[src/rtl/seven_segment_scan_decoder.sv]
// Purpose: snoop a 4-digit multiplexed seven-segment scan and rebuild the shown decimal value as binary.
// Latency: the sample completing a frame comes SETTLE_CYCLES+1 cycles after the input change; score_valid follows 5 cycles after that sample.
// Backpressure: none; this is a passive monitor. Optional DP capture is enabled by defining SEG_SCAN_DP_CAPTURE_EN.
module seven_segment_scan_decoder #(
  parameter int SETTLE_CYCLES  = 4,
  parameter int SCORE_WIDTH    = 14,
  parameter int TIMEOUT_CYCLES = 262144
) (
  input  logic                   clk,
  input  logic                   reset,
  input  logic [3:0]             anode_signals,
  input  logic [7:0]             display_out,
  output logic [SCORE_WIDTH-1:0] score_out,
  output logic                   score_valid,
  output logic                   pattern_err,
  output logic                   anode_err,
  output logic                   timeout,
  output logic [3:0]             dp_out
);

  localparam int ST_W = (SETTLE_CYCLES > 2) ? $clog2(SETTLE_CYCLES) : 1;
  localparam int TO_W = $clog2(TIMEOUT_CYCLES);
  localparam logic [ST_W-1:0] ST_LAST = ST_W'(SETTLE_CYCLES - 1);
  localparam logic [TO_W-1:0] TO_LAST = TO_W'(TIMEOUT_CYCLES - 1);

  typedef enum logic [1:0] {COLLECT, CONV, DONE} state_t;

  state_t                 state;
  logic [3:0]             an_q, an_qq;
  logic [7:0]             seg_q, seg_qq;
  logic [ST_W-1:0]        settle_cnt;
  logic                   sampled;
  logic [TO_W-1:0]        tcnt;
  logic [3:0]             seen, seen_nxt;
  logic                   bad, bad_nxt;
  logic [3:0]             digit [4];
  logic [3:0]             digit_nxt [4];
  logic [3:0]             frame_digit [4];
  logic [SCORE_WIDTH-1:0] acc, acc_nxt;
  logic [1:0]             conv_idx;
  logic [1:0]             idx;
  logic                   one_low, changed, sample_fire, digit_we;
  logic                   perr_nxt, aerr_nxt, to_expire, to_pulse;
  logic                   frame_take, frame_drop, conv_last;
  logic [4:0]             dec;

  // {is_digit, value} for an active-low a..g pattern (bit 6 = a, bit 0 = g)
  function automatic logic [4:0] seg_decode(input logic [6:0] s);
    case (s)
      7'b0000001: return 5'h10;
      7'b1001111: return 5'h11;
      7'b0010010: return 5'h12;
      7'b0000110: return 5'h13;
      7'b1001100: return 5'h14;
      7'b0100100: return 5'h15;
      7'b0100000: return 5'h16;
      7'b0001111: return 5'h17;
      7'b0000000: return 5'h18;
      7'b0000100: return 5'h19;
      default:    return 5'h00;
    endcase
  endfunction

  // Register the bus once and keep the previous copy to spot changes
  always_ff @(posedge clk) begin
    if (reset) begin
      an_q   <= 4'hF;
      an_qq  <= 4'hF;
      seg_q  <= 8'hFF;
      seg_qq <= 8'hFF;
    end else begin
      an_q   <= anode_signals;
      seg_q  <= display_out;
      an_qq  <= an_q;
      seg_qq <= seg_q;
    end
  end

  // Settle counter: restarts on any change, allows one sample per dwell
  always_ff @(posedge clk) begin
    if (reset || changed) begin
      settle_cnt <= '0;
      sampled    <= 1'b0;
    end else begin
      if (settle_cnt != ST_LAST) settle_cnt <= settle_cnt + ST_W'(1);
      if (sample_fire) sampled <= 1'b1;
    end
  end

  // Sample classification, next seen/bad state, timeout and frame hand-off decisions
  always_comb begin
    changed     = {an_q, seg_q} != {an_qq, seg_qq};
    sample_fire = !changed && (settle_cnt == ST_LAST) && !sampled;
    dec         = seg_decode(seg_q[6:0]);
    one_low     = 1'b1;
    idx         = 2'd0;
    case (an_q)
      4'b0111: idx = 2'd3;
      4'b1011: idx = 2'd2;
      4'b1101: idx = 2'd1;
      4'b1110: idx = 2'd0;
      default: one_low = 1'b0;
    endcase
    digit_we = 1'b0;
    perr_nxt = 1'b0;
    aerr_nxt = 1'b0;
    seen_nxt = seen;
    bad_nxt  = bad;
    if (sample_fire && one_low) begin
      if (dec[4]) begin
        digit_we      = 1'b1;
        seen_nxt[idx] = 1'b1;
      end else begin
        perr_nxt      = 1'b1;
        seen_nxt[idx] = 1'b0;
        bad_nxt       = 1'b1;
      end
    end else if (sample_fire && an_q != 4'hF) begin
      aerr_nxt = 1'b1;
    end
    digit_nxt = digit;
    if (digit_we) digit_nxt[idx] = dec[3:0];
    to_expire = (tcnt == TO_LAST);
    to_pulse  = to_expire && (seen_nxt != 4'h0);
    if (to_expire) begin
      seen_nxt = 4'h0;
      bad_nxt  = 1'b0;
    end
    frame_take = (state == COLLECT) && (seen_nxt == 4'hF) && !bad_nxt;
    frame_drop = (state == COLLECT) && (seen_nxt == 4'hF) && bad_nxt;
    conv_last  = (state == CONV) && (conv_idx == 2'd0);
    acc_nxt    = (acc << 3) + (acc << 1) + SCORE_WIDTH'(frame_digit[conv_idx]);
  end

  // Digit collection, frame FSM, decimal-to-binary conversion and status pulses
  always_ff @(posedge clk) begin
    if (reset) begin
      state       <= COLLECT;
      seen        <= 4'h0;
      bad         <= 1'b0;
      tcnt        <= '0;
      acc         <= '0;
      conv_idx    <= 2'd0;
      score_out   <= '0;
      score_valid <= 1'b0;
      pattern_err <= 1'b0;
      anode_err   <= 1'b0;
      timeout     <= 1'b0;
      for (int i = 0; i < 4; i++) begin
        digit[i]       <= 4'h0;
        frame_digit[i] <= 4'h0;
      end
    end else begin
      pattern_err <= perr_nxt;
      anode_err   <= aerr_nxt;
      timeout     <= to_pulse;
      score_valid <= 1'b0;
      digit       <= digit_nxt;
      seen        <= (frame_take || frame_drop) ? 4'h0 : seen_nxt;
      bad         <= frame_drop ? 1'b0 : bad_nxt;
      tcnt        <= (to_expire || conv_last) ? '0 : tcnt + TO_W'(1);
      case (state)
        COLLECT: begin
          if (frame_take) begin
            frame_digit <= digit_nxt;
            acc         <= '0;
            conv_idx    <= 2'd3;
            state       <= CONV;
          end
        end
        CONV: begin
          acc      <= acc_nxt;
          conv_idx <= conv_idx - 2'd1;
          if (conv_last) begin
            score_out   <= acc_nxt;
            score_valid <= 1'b1;
            state       <= DONE;
          end
        end
        DONE:    state <= COLLECT;
        default: state <= COLLECT;
      endcase
    end
  end

`ifdef SEG_SCAN_DP_CAPTURE_EN
  logic [3:0] dp_dig, dp_dig_nxt, dp_frame;

  // Each digit's DP (active-low) travels with its value
  always_comb begin
    dp_dig_nxt = dp_dig;
    if (digit_we) dp_dig_nxt[idx] = seg_q[7];
  end

  // Snapshot DP with the frame and publish it alongside the score
  always_ff @(posedge clk) begin
    if (reset) begin
      dp_dig   <= 4'hF;
      dp_frame <= 4'hF;
      dp_out   <= 4'h0;
    end else begin
      dp_dig <= dp_dig_nxt;
      if (frame_take) dp_frame <= dp_dig_nxt;
      if (conv_last) dp_out <= ~dp_frame;
    end
  end
`else
  assign dp_out = 4'b0000;
`endif

endmodule

[config.mk]
export PLATFORM = asap7
export DESIGN_NAME = seven_segment_scan_decoder
export DESIGN_NICKNAME = d
export VERILOG_FILES = /design/src/rtl/seven_segment_scan_decoder.sv
export SDC_FILE = /design/constraint.sdc
export NUM_CORES = 1
export LEC_CHECK = 0
export ABC_AREA = 1
export BUFFER_PORTS_ARGS = -buffer_cell BUFx2_ASAP7_75t_R
export CAP_MARGIN = 20
export CORE_UTILIZATION = 50
export CORNER = BC
export CTS_CLUSTER_SIZE = 12
export DETAILED_ROUTE_END_ITERATION = 12
export PLACE_DENSITY = 0.73
export SYNTH_ARGS = -nofsm -noshare
export SYNTH_HDL_FRONTEND = slang
export SYNTH_SLANG_ARGS = --single-unit
[constraint.sdc]
# times in ps, capacitances in fF
create_clock -name clk -period 330 [get_ports clk]
set_clock_uncertainty 15 [all_clocks]
set_input_delay 99 -clock clk [delete_from_list [all_inputs] [get_ports clk]]
set_output_delay 99 -clock clk [all_outputs]
set_load 3 [all_outputs]
# Word level (Yosys, flattened, before mapping)
# Cells that the tools add are included.
# Widths: inputs -> output; s select.
dict set report totals {
  elab_cells 127
  reg_bits 117
  input_bits 14
  out_inout_bits 22
}
dict set report op_classes {
  add_sub_neg 5
  magnitude_cmp 5
  reduce_logical 33
  eq_ne 22
  muxes 30
  n_bitwise 7
}
# op count
set op_table {}
lappend op_table {{$pmux 5 s10} 1}
lappend op_table {{$pmux 13 s2} 1}
lappend op_table {{$mux 4} 6}
lappend op_table {{$add 18x1->18 const B} 1}
lappend op_table {{$eq 18x18->1 const B} 1}
lappend op_table {{$bwmux 16} 1}
lappend op_table {{$eq 4x4->1 const B} 4}
lappend op_table {{$mux 16} 1}
lappend op_table {{$add 14x14->14} 1}
lappend op_table {{$add 14x4->14} 1}
lappend op_table {{$eq 7x3->1 const B} 2}
lappend op_table {{$eq 7x6->1 const B} 2}
lappend op_table {{$eq 7x7->1 const B} 2}
lappend op_table {{$mux 13} 1}
lappend op_table {{$ne 12x12->1} 1}
lappend op_table {{$reduce_or 2->1} 6}
lappend op_table {{$logic_and 1x1->1} 11}
lappend op_table {{$mux 1} 10}
lappend op_table {{$bmux 4 s2} 1}
lappend op_table {{$demux 4 s2} 1}
lappend op_table {{$pmux 2 s2} 2}
lappend op_table {{$reduce_and 2->1} 4}
lappend op_table {{$eq 7x1->1 const B} 1}
lappend op_table {{$eq 7x4->1 const B} 1}
lappend op_table {{other kinds (27)} 39}

# Longest topological paths before layout
# Gate-level depths: netlist of the first run.
dict set report logic_depth {
  depth_word 16
  mapped_depth 16
  ltp_nobuf 15
}

# Least setup slack after synthesis of the first run
# No wires, ideal clock.
dict set report synth_timing {
  path_type {reg2reg}
  startpoint {register conv_idx[1]}
  endpoint {register score_out[10]}
  setup_ps 14.2
  slack_ps 10.8
  t_arrival_ps 290.0
  period_less_slack_ps 319.2
  path_buffers 0
  required_time_ps 300.8
  path_stages_with_launch 16
  path_cell_list {DFFHQNx1 -> INVx1 -> AO21x1 -> AO21x1 -> NAND2x1 -> XOR2x2 -> NAND2x1 -> INVx1 -> FAx1 -> INVx1 -> AND3x1 -> OA21x2 -> AO21x1 -> OR2x2 -> NAND2x1 -> OAI21x1}
}
dict set report synth_via {
  elab_chain_len 5
  elab_cells_between_ends 8
  cone_classes {add/sub: 1; mux: 3; bitwise: 1; reduce/logical: 3}
}
# item line_no
set synth_rtl {}
lappend synth_rtl {{from (decl)} 40} ;# logic [1:0] conv_idx;
lappend synth_rtl {{from (signal assigned)} 173} ;# conv_idx <= conv_idx - 2'd1;
lappend synth_rtl {{$not 2->3 (implied by the code)} 132} ;# acc_nxt = (acc << 3) + (acc << 1) + SCORE_WIDTH'(frame_digit[conv_idx]);
lappend synth_rtl {{$bmux 4 s2} 132}
lappend synth_rtl {{$mux 4 (implied by the code) (2 in a row)} 132}
lappend synth_rtl {{$add 14x4->14} 132}
lappend synth_rtl {{to (signal assigned)} 175} ;# score_out <= acc_nxt;
lappend synth_rtl {{to (decl)} 13} ;# output logic [SCORE_WIDTH-1:0] score_out,
# Parallel ways exist; a longest one is shown, timed or not. The select of a mux whose other input is x is not followed.
# A chain may end at the register's enable or synchronous reset.

# Final worst setup path of the first run
dict set report layout_timing {
  startpoint {register seg_q[2]}
  endpoint {register frame_digit[0] (netlist bit)}
}
dict set report layout_via {
  elab_chain_len 11
  elab_cells_between_ends 31
  cone_classes {eq/ne: 11; mux: 11; reduce/logical: 9}
}
# item line_no
set layout_rtl {}
lappend layout_rtl {{from (decl)} 30} ;# logic [7:0] seg_q, seg_qq;
lappend layout_rtl {{from (signal assigned)} 73} ;# seg_q <= display_out;
lappend layout_rtl {{parallel branches: the longest is 11 deep, another holds $pmux 5 s10} -}
lappend layout_rtl {{to (signal assigned)} 165} ;# frame_digit <= digit_nxt;
lappend layout_rtl {{to (decl)} 38} ;# logic [3:0] frame_digit [4];
# Parallel ways; which one is timed is not known.

==> results of run 1 <==
-- cell usage after synthesis (2+ instances only) --
library cell | count | area (sq um)
AND2x2 | 54 | 4.72
AND3x1 | 30 | 2.62
AND3x4 | 2 | 0.408
AND4x1 | 5 | 0.510
AO21x1 | 44 | 3.85
AO22x1 | 6 | 0.787
AO32x1 | 5 | 0.583
AOI21x1 | 30 | 3.50
BUFx2 | 19 | 1.39
BUFx3 | 2 | 0.175
BUFx6f | 3 | 0.437
BUFx8 | 2 | 0.350
DFFHQNx1 | 117 | 34.1
FAx1 | 4 | 0.816
INVx1 | 107 | 4.68
INVx2 | 2 | 0.117
INVx4 | 2 | 0.175
NAND2x1 | 75 | 6.56
NAND2x2 | 17 | 2.48
NAND3x1 | 5 | 0.802
NOR2x1 | 81 | 7.09
NOR2x2 | 6 | 0.875
NOR3x1 | 4 | 0.642
OA21x2 | 15 | 1.53
OAI21x1 | 35 | 4.08
OAI22x1 | 3 | 0.437
OR2x2 | 15 | 1.31
OR4x1 | 2 | 0.204
XNOR2x1 | 3 | 0.525
XNOR2x2 | 3 | 0.481
XOR2x2 | 35 | 5.61
-- layer usage --
layer / wire length (microns) / vias up / track usage / share of wire
M7: 0 / - / 0 / 0
M6: 0 / 0 / 0 / 0
M5: 42 / 0 / 0.0250 / 0.029
M4: 84 / 41 / 0.0210 / 0.059
M3: 708 / 164 / 0.154 / 0.49
M2: 599 / 3004 / 0.170 / 0.42
M1: - / 2389 / - / -
-- metrics by stage --
step | hold WS [ps] | total power [mW]
detailed placement | 20.3 | 0.632
finish | 20.3 | 1.21
floorplan | 19.0 | 0.628
CTS | 20.4 | 1.22
global route | 21.4 | 1.24
global placement | 19.7 | 0.632
-- where the power goes --
group | internal, mW | switching [mW]
registers | 0.541 | 0.00875
clock network | 0.370 | 0.227
logic | 0.0280 | 0.0388
-- flip-flops by register name, summed over array words and instances (netlist names), 2 cells and up --
name and flops:
seg_qq 8, an_q 4, settle_cnt 2, an_qq 4, seg_q 8, conv_idx 2, tcnt 18, acc 13
state 2, seen 4, frame_digit 16, score_out 14, digit 16
-- worst reg2reg max path: cells and delay by family, from the launching register on --
family | cells | stage delay, ps
and+or+nand+nor | 11 | 146
xor gates and xnor gates | 1 | 35
DFF | 1 | 59
AOI/OAI and AO/OA | 1 | 20
buffers and inverters | 1 | 26
-- cells by family after synthesis --
group                    count (synthesis)
AO/OA/AOI/OAI                          139
XOR/XNOR                                42
adder cells (fa/ha/maj)                  4
buffers and inverters                  140
flip-flops                             117
other                                    1
AND/OR/NAND/NOR                        303
-- area by class of cell --
cell class | instances | area share
multi-input cells | 488 | 0.505
inverters | 112 | 0.0496
clock buffers | 25 | 0.0428
well taps | 100 | 0.0284
flip-flops and latches | 117 | 0.332
clock inverters | 7 | 0.00496
tie cells | 4 | 0.00170
repair buffers | 45 | 0.0356
-- worst max-delay path by stage --
stage,start,to,cells after the start
global route,conv_idx[0]$_SDFFE_PP0P_,acc[10]$_SDFFE_PP0P_,15
global placement,seg_q[0]$_SDFF_PP1_,frame_digit[0]$_SDFFE_PP0P_,14
detailed placement,seg_q[1]$_SDFF_PP1_,frame_digit[13]$_SDFFE_PP0P_,14
finish,seg_q[2]$_SDFF_PP1_,frame_digit[0]$_SDFFE_PP0P_,14
floorplan,conv_idx[1]$_SDFFE_PP0P_,score_out[10]$_SDFFE_PP0P_,15
CTS,conv_idx[0]$_SDFFE_PP0P_,acc[10]$_SDFFE_PP0P_,15
-- placed cells by master (no fill, tap or decap), drive strengths merged, types with 3 or more instances in the layout --
cell | netlist | layout
INV | 112 | 119
DFFHQN | 117 | 117
NAND2 | 92 | 92
NOR2 | 87 | 87
BUF | 28 | 70
AND2 | 55 | 55
AO21 | 44 | 44
XOR2 | 36 | 36
OAI21 | 35 | 35
AND3 | 32 | 32
AOI21 | 30 | 30
OR2 | 16 | 16
OA21 | 15 | 15
AO22 | 6 | 6
NAND3 | 6 | 6
AND4 | 6 | 6
XNOR2 | 6 | 6
AO32 | 5 | 5
NOR3 | 5 | 5
FA | 4 | 4
TIELO | 1 | 4
OAI22 | 3 | 3
OR4 | 3 | 3
==> impl_metrics.env, run 1 <==
export IMPL_postCtsSetupBuffers=0
export IMPL_grt_pass1_wl_microns=2460
export IMPL_cp_top_family="simple AND/OR/NAND/NOR gates"
export IMPL_vdd_drop_max_mv=3.79
export IMPL_multi_input_area_sq_um=52.0
export IMPL_fillers=925
export IMPL_fin_util=0.558
export IMPL_syn2layout_area_growth_pct=9.50
export IMPL_path_buf_inv=1
export IMPL_die_width_microns=15.7
export IMPL_hold_viol=0
export IMPL_yosys_register_bits=117
export IMPL_worst_path_max_delay_cell="DFFHQNx1"
export IMPL_hp_start="score_out[11]$_SDFFE_PP0P_"
export IMPL_overflow=0
export IMPL_finalNonFillerCells=898
export IMPL_place_gp_congestion=0.553
export IMPL_routed_wirelength_microns=1440
export IMPL_cts_tree="done"
export IMPL_synth_cell_type_count=44
export IMPL_tns_ps=0
export IMPL_postRouteAntennaNets=0
export IMPL_pwr_density_cell_nw_per_um2=11800
export IMPL_dp_hpwl_microns=1090
export IMPL_detail_route_wl_per_cell_microns=1.60
export IMPL_synthAdderAreaFrac=0.00869
export IMPL_fin_area_sq_um=103
export IMPL_tightestPinTransition_ps=111
export IMPL_cp_end_kind="flip-flop"
export IMPL_grtUsageTotal=0.0760
export IMPL_via_per_inst=6.23
export IMPL_synth_comb_area_leader="simple AND/OR/NAND/NOR gates"
export IMPL_cts_resized=0
export IMPL_fin_nets=803
export IMPL_slowest_delay_ps=59
export IMPL_crit_chain="XOR2x2, NOR2x1, NAND2x1, NOR2x1, NAND2x2, NOR2x2, AO21x1, NAND2x1, NAND2x2, NOR3x2, NAND2x2, BUFx3, AND2x2, NOR2x1"
export IMPL_slew_viol_final=0
export IMPL_cts_made_buffers=17
export IMPL_worstPathMaxFanout=12
export IMPL_grt_max_degree=54
export IMPL_clkLatencyLatePin_ps=63
export IMPL_ys_warn_count=1
export IMPL_cp_arrival_ps=350
export IMPL_cts_buffer_depth=2
export IMPL_dpl_instance_area_sq_um=97.9
export IMPL_crit_required_ps=364
export IMPL_r2r_end="frame_digit[0]$_SDFFE_PP0P_"
export IMPL_cts_root_buf="BUFx4"
export IMPL_dp_cells=866
export IMPL_first_pass_iters=3
export IMPL_core_area_sq_um=184
export IMPL_drcViolationCount=0
export IMPL_dp_slack_ps=15.6
export IMPL_r2r_cells=14
export IMPL_status="complete, no violations"
export IMPL_diodes=0
export IMPL_clkTransAtPathRegs_ps=11
export IMPL_fin_crit_ps=316
export IMPL_dieArea_sq_um=247
export IMPL_rsz0062_at_grt="false"
export IMPL_fin_crit_sh=0.958
export IMPL_synth_cells=746
export IMPL_critPathLaunchType="flip-flop"
export IMPL_ios=36
export IMPL_start_util=0.509
export IMPL_drtIter0Drc=81
export IMPL_grt_pass1_vias=5689
export IMPL_avgSynthCellArea_sq_um=0.126
export IMPL_synth_xor_area_frac=0.0723
export IMPL_hold_buffers=0
export IMPL_cap_violations=0
export IMPL_final_seq_area_sq_um=34.1
export IMPL_netlist_area_sq_um=93.9
export IMPL_setup_ws_ps=13.8
export IMPL_worstHoldEndpoint="score_out[11]$_SDFFE_PP0P_"
export IMPL_die_h_microns=15.7
export IMPL_yosys_area_share_simple=0.314
export IMPL_hold_depth=1
export IMPL_rows=50
export IMPL_synth_compound_area_frac=0.158
export IMPL_synth_main_ff_cell="DFFHQNx1"
export IMPL_cts_max_level=4
export IMPL_hold_path_class="flip-flop to flip-flop"
export IMPL_ys_async_sr_fraction=0
export IMPL_cts_sink_count=117
export IMPL_yosysSeqAreaShare=0.363
export IMPL_via_count=5598
export IMPL_io_buffers=31
export IMPL_timing_worst_setup_path_type="flip-flop to flip-flop"
export IMPL_leakagePower_nw=69.8
export IMPL_fmax_mhz=3160
export IMPL_slew_headroom=0.654
export IMPL_drive_above_1_share=0.299
export IMPL_r2r_start="seg_q[2]$_SDFF_PP1_"
export IMPL_r2r_slack_ps=14
export IMPL_finalSetupViolations=0
Note: power is estimated with default switching activity, not from simulation.
==> inputs of run 2 (changes only) <==
--- a/config.mk
+++ b/config.mk
@@ -13,6 +13,8 @@
 export CTS_CLUSTER_SIZE = 12
 export DETAILED_ROUTE_END_ITERATION = 12
 export PLACE_DENSITY = 0.73
+export SETUP_SLACK_MARGIN = 50.0
+export SKIP_CTS_REPAIR_TIMING = 1
 export SYNTH_ARGS = -nofsm -noshare
 export SYNTH_HDL_FRONTEND = slang
 export SYNTH_SLANG_ARGS = --single-unit
==> impl_metrics.env, run 2 (synthesized netlist as in run 1, its figures left out) <==
export IMPL_status="complete, no violations"
export IMPL_multi_input_area_sq_um=52.9
export IMPL_setup_ws_ps=19.5
export IMPL_fin_util=0.592
export IMPL_start_util=0.509
export IMPL_worstPathMaxFanout=7
export IMPL_cap_violations=0
export IMPL_dieArea_sq_um=247
export IMPL_fillers=904
export IMPL_clkTransAtPathRegs_ps=12
export IMPL_cp_depth=14
export IMPL_rows=50
export IMPL_tns_ps=0
export IMPL_comb_power_share=0.049
export IMPL_diodes=0
export IMPL_rsz0062_at_grt="true"
export IMPL_slowest_delay_ps=54
export IMPL_dpl_instance_area_sq_um=97.8
export IMPL_worst_path_max_delay_cell="DFFHQNx2"
export IMPL_overflow=0
export IMPL_cts_max_level=4
export IMPL_dp_hpwl_microns=1100
export IMPL_final_seq_area_sq_um=34.3
export IMPL_drive_above_1_share=0.356
export IMPL_slew_viol_final=0
export IMPL_crit_chain="XOR2x2, NOR2x2, NAND2x1, NOR2x1, NAND2x2, NOR2x2, NAND3x1, NAND2x1, NAND2x2, NOR3x2, AOI21x1, BUFx10, NAND2x1, AOI21x1"
export IMPL_cts_root_buf="BUFx4"
export IMPL_cp_top_family="simple AND/OR/NAND/NOR gates"
export IMPL_leakagePower_nw=78.4
export IMPL_io_buffers=31
export IMPL_detail_route_wl_per_cell_microns=1.69
export IMPL_route_m3_wl_microns=792
export IMPL_wl_m2_microns=616
export IMPL_total_power_mw=1.46
export IMPL_p_int_mw=1.16
export IMPL_postRouteAntennaNets=0
export IMPL_clockPowerShare=0.573
export IMPL_place_gp_congestion=0.551
export IMPL_fin_nets=828
export IMPL_timing_worst_setup_path_type="flip-flop to flip-flop"
export IMPL_wl_m4_microns=103
export IMPL_fmax_mhz=3220
export IMPL_routed_wirelength_microns=1560
export IMPL_cp_common_cell="NAND2x1"
export IMPL_first_pass_iters=3
export IMPL_path_buf_inv=1
export IMPL_hold_viol=0
export IMPL_slew_headroom=0.691
export IMPL_die_width_microns=15.7
export IMPL_cts_made_buffers=17
export IMPL_cts_tree="done"
export IMPL_fin_crit_ps=311
export IMPL_via_count=5902
export IMPL_r2r_slack_ps=19
export IMPL_r2r_start="seg_q[0]$_SDFF_PP1_"
export IMPL_crit_path_end="acc[1]$_SDFFE_PP0P_"
export IMPL_grt_max_degree=55
export IMPL_grt_pass1_wl_microns=2520
export IMPL_drtIter0Drc=110
export IMPL_reg_top3="tcnt: 18 flops, digit: 16 flops, frame_digit: 16 flops"
export IMPL_largest_reg_flops=18
export IMPL_core_area_sq_um=184
export IMPL_switching_power_mw=0.295
export IMPL_layout_commonest_cell="DFFHQNx1"
export IMPL_syn2layout_area_growth_pct=16.2
export IMPL_fin_crit_sh=0.941
export IMPL_vdd_drop_max_mv=5.67
export IMPL_cp_startpoint="seg_q[0]$_SDFF_PP1_"
export IMPL_cp_end_kind="flip-flop"
export IMPL_finalNonFillerCells=923
export IMPL_die_h_microns=15.7
export IMPL_grtUsageTotal=0.0782
export IMPL_cp_arrival_ps=343
export IMPL_clkLatencyLatePin_ps=62
export IMPL_largest_register="tcnt"
export IMPL_r2r_cells=14
export IMPL_cts_sink_count=117
export IMPL_finalSetupViolations=0
export IMPL_critPathLaunchType="flip-flop"
export IMPL_via_per_inst=6.39
export IMPL_dp_slack_ps=12.3
export IMPL_hold_path_class="flip-flop to flip-flop"
export IMPL_p_sw_frac=0.203
export IMPL_tightestPinTransition_ps=98.8
export IMPL_drcViolationCount=0
export IMPL_ios=36
export IMPL_crit_required_ps=363
export IMPL_most_common_layout_cells="106 x DFFHQNx1, 99 x INVx1, 81 x NOR2x1"
export IMPL_p_seq_frac=0.378
export IMPL_dp_cells=860
export IMPL_pwr_density_cell_nw_per_um2=13400
export IMPL_fin_area_sq_um=109
export IMPL_r2r_end="acc[1]$_SDFFE_PP0P_"
export IMPL_cts_buffer_depth=2
export IMPL_grt_pass1_vias=5653
export IMPL_fin_hold_ws_ps=20.4
run 2: power groups by stage:
stage	Clock (mW)	Sequential, mW	Combinational (mW)
after floorplan	0	0.564	0.0643
after global placement	0	0.566	0.0656
after detailed placement	0	0.566	0.0664
after CTS	0.840	0.551	0.0667
after global routing	0.859	0.550	0.0751
final	0.835	0.550	0.0719
run 2: layer usage:
metal  global-route usage  vias up  share of wire
M7                      0        -              0
M6                      0        0              0
M5                 0.0245        0          0.029
M4                 0.0199       50          0.066
M3                  0.163      227           0.51
M2                  0.172     3190           0.40
M1                      -     2435              -
run 2: final cells by class:
| cell class | instances | area share |
|---|---|---|
| clock inverter | 3 | 0.00254 |
| sequential | 117 | 0.314 |
| tie | 4 | 0.00160 |
| tap | 100 | 0.0267 |
| clock buffer | 29 | 0.0624 |
| timing repair buffer | 70 | 0.0600 |
| inverter | 112 | 0.0480 |
| multi-input combinational | 488 | 0.485 |
run 2: how the worst min path moves through the flow:
stage | startpoint | endpoint | slack (ps) | cells past startpoint
finish | score_out[11]$_SDFFE_PP0P_ | score_out[11]$_SDFFE_PP0P_ | 20 | 1
global route | score_out[11]$_SDFFE_PP0P_ | score_out[11]$_SDFFE_PP0P_ | 22 | 1
CTS | score_out[11]$_SDFFE_PP0P_ | score_out[11]$_SDFFE_PP0P_ | 21 | 1
detailed placement | score_out[11]$_SDFFE_PP0P_ | score_out[11]$_SDFFE_PP0P_ | 20 | 1
global placement | score_out[11]$_SDFFE_PP0P_ | score_out[11]$_SDFFE_PP0P_ | 20 | 1
floorplan | score_out[11]$_SDFFE_PP0P_ | score_out[11]$_SDFFE_PP0P_ | 19 | 1
run 2: worst reg2reg max path, delay by kind of cell, from the launching register on:
family / cells / stage delay (ps)
buffers and inverters: 1 / 24
XOR/XNOR: 1 / 32
AND/OR/NAND/NOR: 10 / 145
AO/OA/AOI/OAI: 2 / 28
flip-flops: 1 / 54
==> inputs of run 3 (changes only) <==
--- a/config.mk
+++ b/config.mk
@@ -8,11 +8,11 @@
 export ABC_AREA = 1
 export BUFFER_PORTS_ARGS = -buffer_cell BUFx2_ASAP7_75t_R
 export CAP_MARGIN = 20
-export CORE_UTILIZATION = 50
+export CORE_UTILIZATION = 40
 export CORNER = BC
 export CTS_CLUSTER_SIZE = 12
 export DETAILED_ROUTE_END_ITERATION = 12
-export PLACE_DENSITY = 0.73
+export PLACE_DENSITY = 0.62
 export SETUP_SLACK_MARGIN = 50.0
 export SKIP_CTS_REPAIR_TIMING = 1
 export SYNTH_ARGS = -nofsm -noshare
==> impl_metrics.env, run 3 (synthesized netlist as in run 1, its figures left out) <==
export IMPL_pwr_density_cell_nw_per_um2=12300
export IMPL_detail_route_wl_per_cell_microns=1.57
export IMPL_total_power_mw=1.31
export IMPL_r2r_cells=15
export IMPL_r2r_end="acc[10]$_SDFFE_PP0P_"
export IMPL_via_per_inst=5.96
export IMPL_clkTransAtPathRegs_ps=11
export IMPL_tightestPinTransition_ps=87.2
export IMPL_timing_worst_setup_path_type="flip-flop to flip-flop"
export IMPL_syn2layout_area_growth_pct=13.8
export IMPL_cts_tree="done"
export IMPL_postRouteAntennaNets=0
export IMPL_status="complete, no violations"
export IMPL_fin_nets=824
export IMPL_worstPathMaxFanout=8
export IMPL_io_buffers=31
export IMPL_vdd_drop_max_mv=5.19
export IMPL_fmax_mhz=3240
export IMPL_comb_power_share=0.053
export IMPL_drcViolationCount=0
export IMPL_cts_buffer_depth=2
export IMPL_switching_power_mw=0.279
export IMPL_p_sw_frac=0.212
export IMPL_cts_sink_count=117
export IMPL_first_pass_iters=4
export IMPL_overflow=0
export IMPL_slew_headroom=0.728
export IMPL_dieArea_sq_um=300
export IMPL_rsz0062_at_grt="true"
export IMPL_hold_path_class="flip-flop to flip-flop"
export IMPL_fillers=1174
export IMPL_dp_hpwl_microns=1080
export IMPL_final_seq_area_sq_um=34.2
export IMPL_hold_depth=1
export IMPL_die_h_microns=17.3
export IMPL_cts_max_level=4
export IMPL_layout_commonest_cell="DFFHQNx1"
export IMPL_cap_violations=0
export IMPL_ios=36
export IMPL_r2r_slack_ps=22
export IMPL_r2r_start="conv_idx[0]$_SDFFE_PP0P_"
export IMPL_hold_viol=0
export IMPL_routed_wirelength_microns=1460
export IMPL_start_util=0.406
export IMPL_cts_made_buffers=17
export IMPL_grt_pass1_wl_microns=2430
export IMPL_finalSetupViolations=0
export IMPL_via_count=5546
export IMPL_fin_crit_ps=308
export IMPL_largest_reg_flops=18
export IMPL_p_int_mw=1.03
export IMPL_most_common_layout_cells="111 x DFFHQNx1, 102 x INVx1, 81 x NOR2x1"
export IMPL_crit_path_end="acc[10]$_SDFFE_PP0P_"
export IMPL_grt_pass1_vias=5387
export IMPL_largest_register="tcnt"
export IMPL_rows=56
export IMPL_leakagePower_nw=74.4
export IMPL_multi_input_area_sq_um=52.5
export IMPL_cp_arrival_ps=341
export IMPL_drtIter0Drc=55
export IMPL_grtUsageTotal=0.0620
export IMPL_drive_above_1_share=0.336
export IMPL_core_area_sq_um=231
export IMPL_grt_max_degree=55
export IMPL_cp_startpoint="conv_idx[0]$_SDFFE_PP0P_"
export IMPL_crit_required_ps=363
export IMPL_cts_root_buf="BUFx4"
export IMPL_fin_crit_sh=0.934
export IMPL_place_gp_congestion=0.536
export IMPL_clkLatencyLatePin_ps=62
export IMPL_cp_end_kind="flip-flop"
export IMPL_tns_ps=0
export IMPL_clockPowerShare=0.528
export IMPL_critPathLaunchType="flip-flop"
export IMPL_p_seq_frac=0.419
export IMPL_diodes=0
export IMPL_reg_top3="tcnt: 18 flops, digit: 16 flops, frame_digit: 16 flops"
export IMPL_die_width_microns=17.3
export IMPL_slew_viol_final=0
[run 3: cell types whose count changed in the layout (fill, tap and decap cells not counted), moves of 3 or more]
cell	delta
AND2x4	-3
NAND2x1	+3
INVx1	+3
BUFx2	+3
BUFx24	-4
BUFx6f	-4
DFFHQNx2	-5
NAND2x2	-3
AND2x2	+3
DFFHQNx1	+5
[run 3: area by class of cell]
class	instances	area share
Multi-Input combinational cell	488	0.491
Sequential cell	117	0.320
Timing Repair Buffer	65	0.0536
Clock buffer	28	0.0512
Inverter	112	0.0484
Tap cell	112	0.0306
Clock inverter	4	0.00273
Tie cell	4	0.00164
Timing Repair inverter	1	0.000409
[run 3: worst min path at each step]
stage	start	endpoint
2_1_floorplan	score_out[11]$_SDFFE_PP0P_	score_out[11]$_SDFFE_PP0P_
3_3_place_gp	score_out[11]$_SDFFE_PP0P_	score_out[11]$_SDFFE_PP0P_
3_5_place_dp	score_out[11]$_SDFFE_PP0P_	score_out[11]$_SDFFE_PP0P_
4_1_cts	score_out[11]$_SDFFE_PP0P_	score_out[11]$_SDFFE_PP0P_
5_1_grt	score_out[0]$_SDFFE_PP0P_	score_out[0]$_SDFFE_PP0P_
6_report	score_out[11]$_SDFFE_PP0P_	score_out[11]$_SDFFE_PP0P_
[run 3: per-stage QoR]
step	instance area (sq um)	worst slack, ps	utilization	cells	hold slack (ps)
after floorplan	94.7	24.8	-	749	19.0
after global placement	99.0	19.7	0.428	881	19.8
after detailed placement	99.0	18.6	0.428	881	20.1
after CTS	105	18.3	0.453	913	20.4
after global routing	107	12.6	0.462	931	22.6
final	107	21.8	0.462	931	20.3
[run 3: power by group through the flow]
stage	Clock, mW	Sequential (mW)	Combinational [mW]
2_1_floorplan	0	0.564	0.0643
3_3_place_gp	0	0.566	0.0674
3_5_place_dp	0	0.566	0.0675
4_1_cts	0.702	0.550	0.0677
5_1_grt	0.722	0.550	0.0738
6_report	0.693	0.550	0.0700
[run 3: layer usage]
metal	share of wire	track usage	wire length (microns)
M7	0	0	0
M6	0	0	0
M5	0.021	0.0176	31
M4	0.042	0.0208	61
M3	0.48	0.119	704
M2	0.45	0.147	661
[run 3: critical path, stage by stage, from the launching register on]
cell and delay (ps):
DFFHQNx1 45, BUFx6f 20, AO21x1 16, AO21x1 17, NAND2x1 11, XOR2x2 26, NAND2x1 8, INVx1 10
FAx1 14, INVx1 13, AND3x1 23, OA21x2 22, AO21x1 17, OR2x2 17, NAND2x2 8, AOI21x1 9
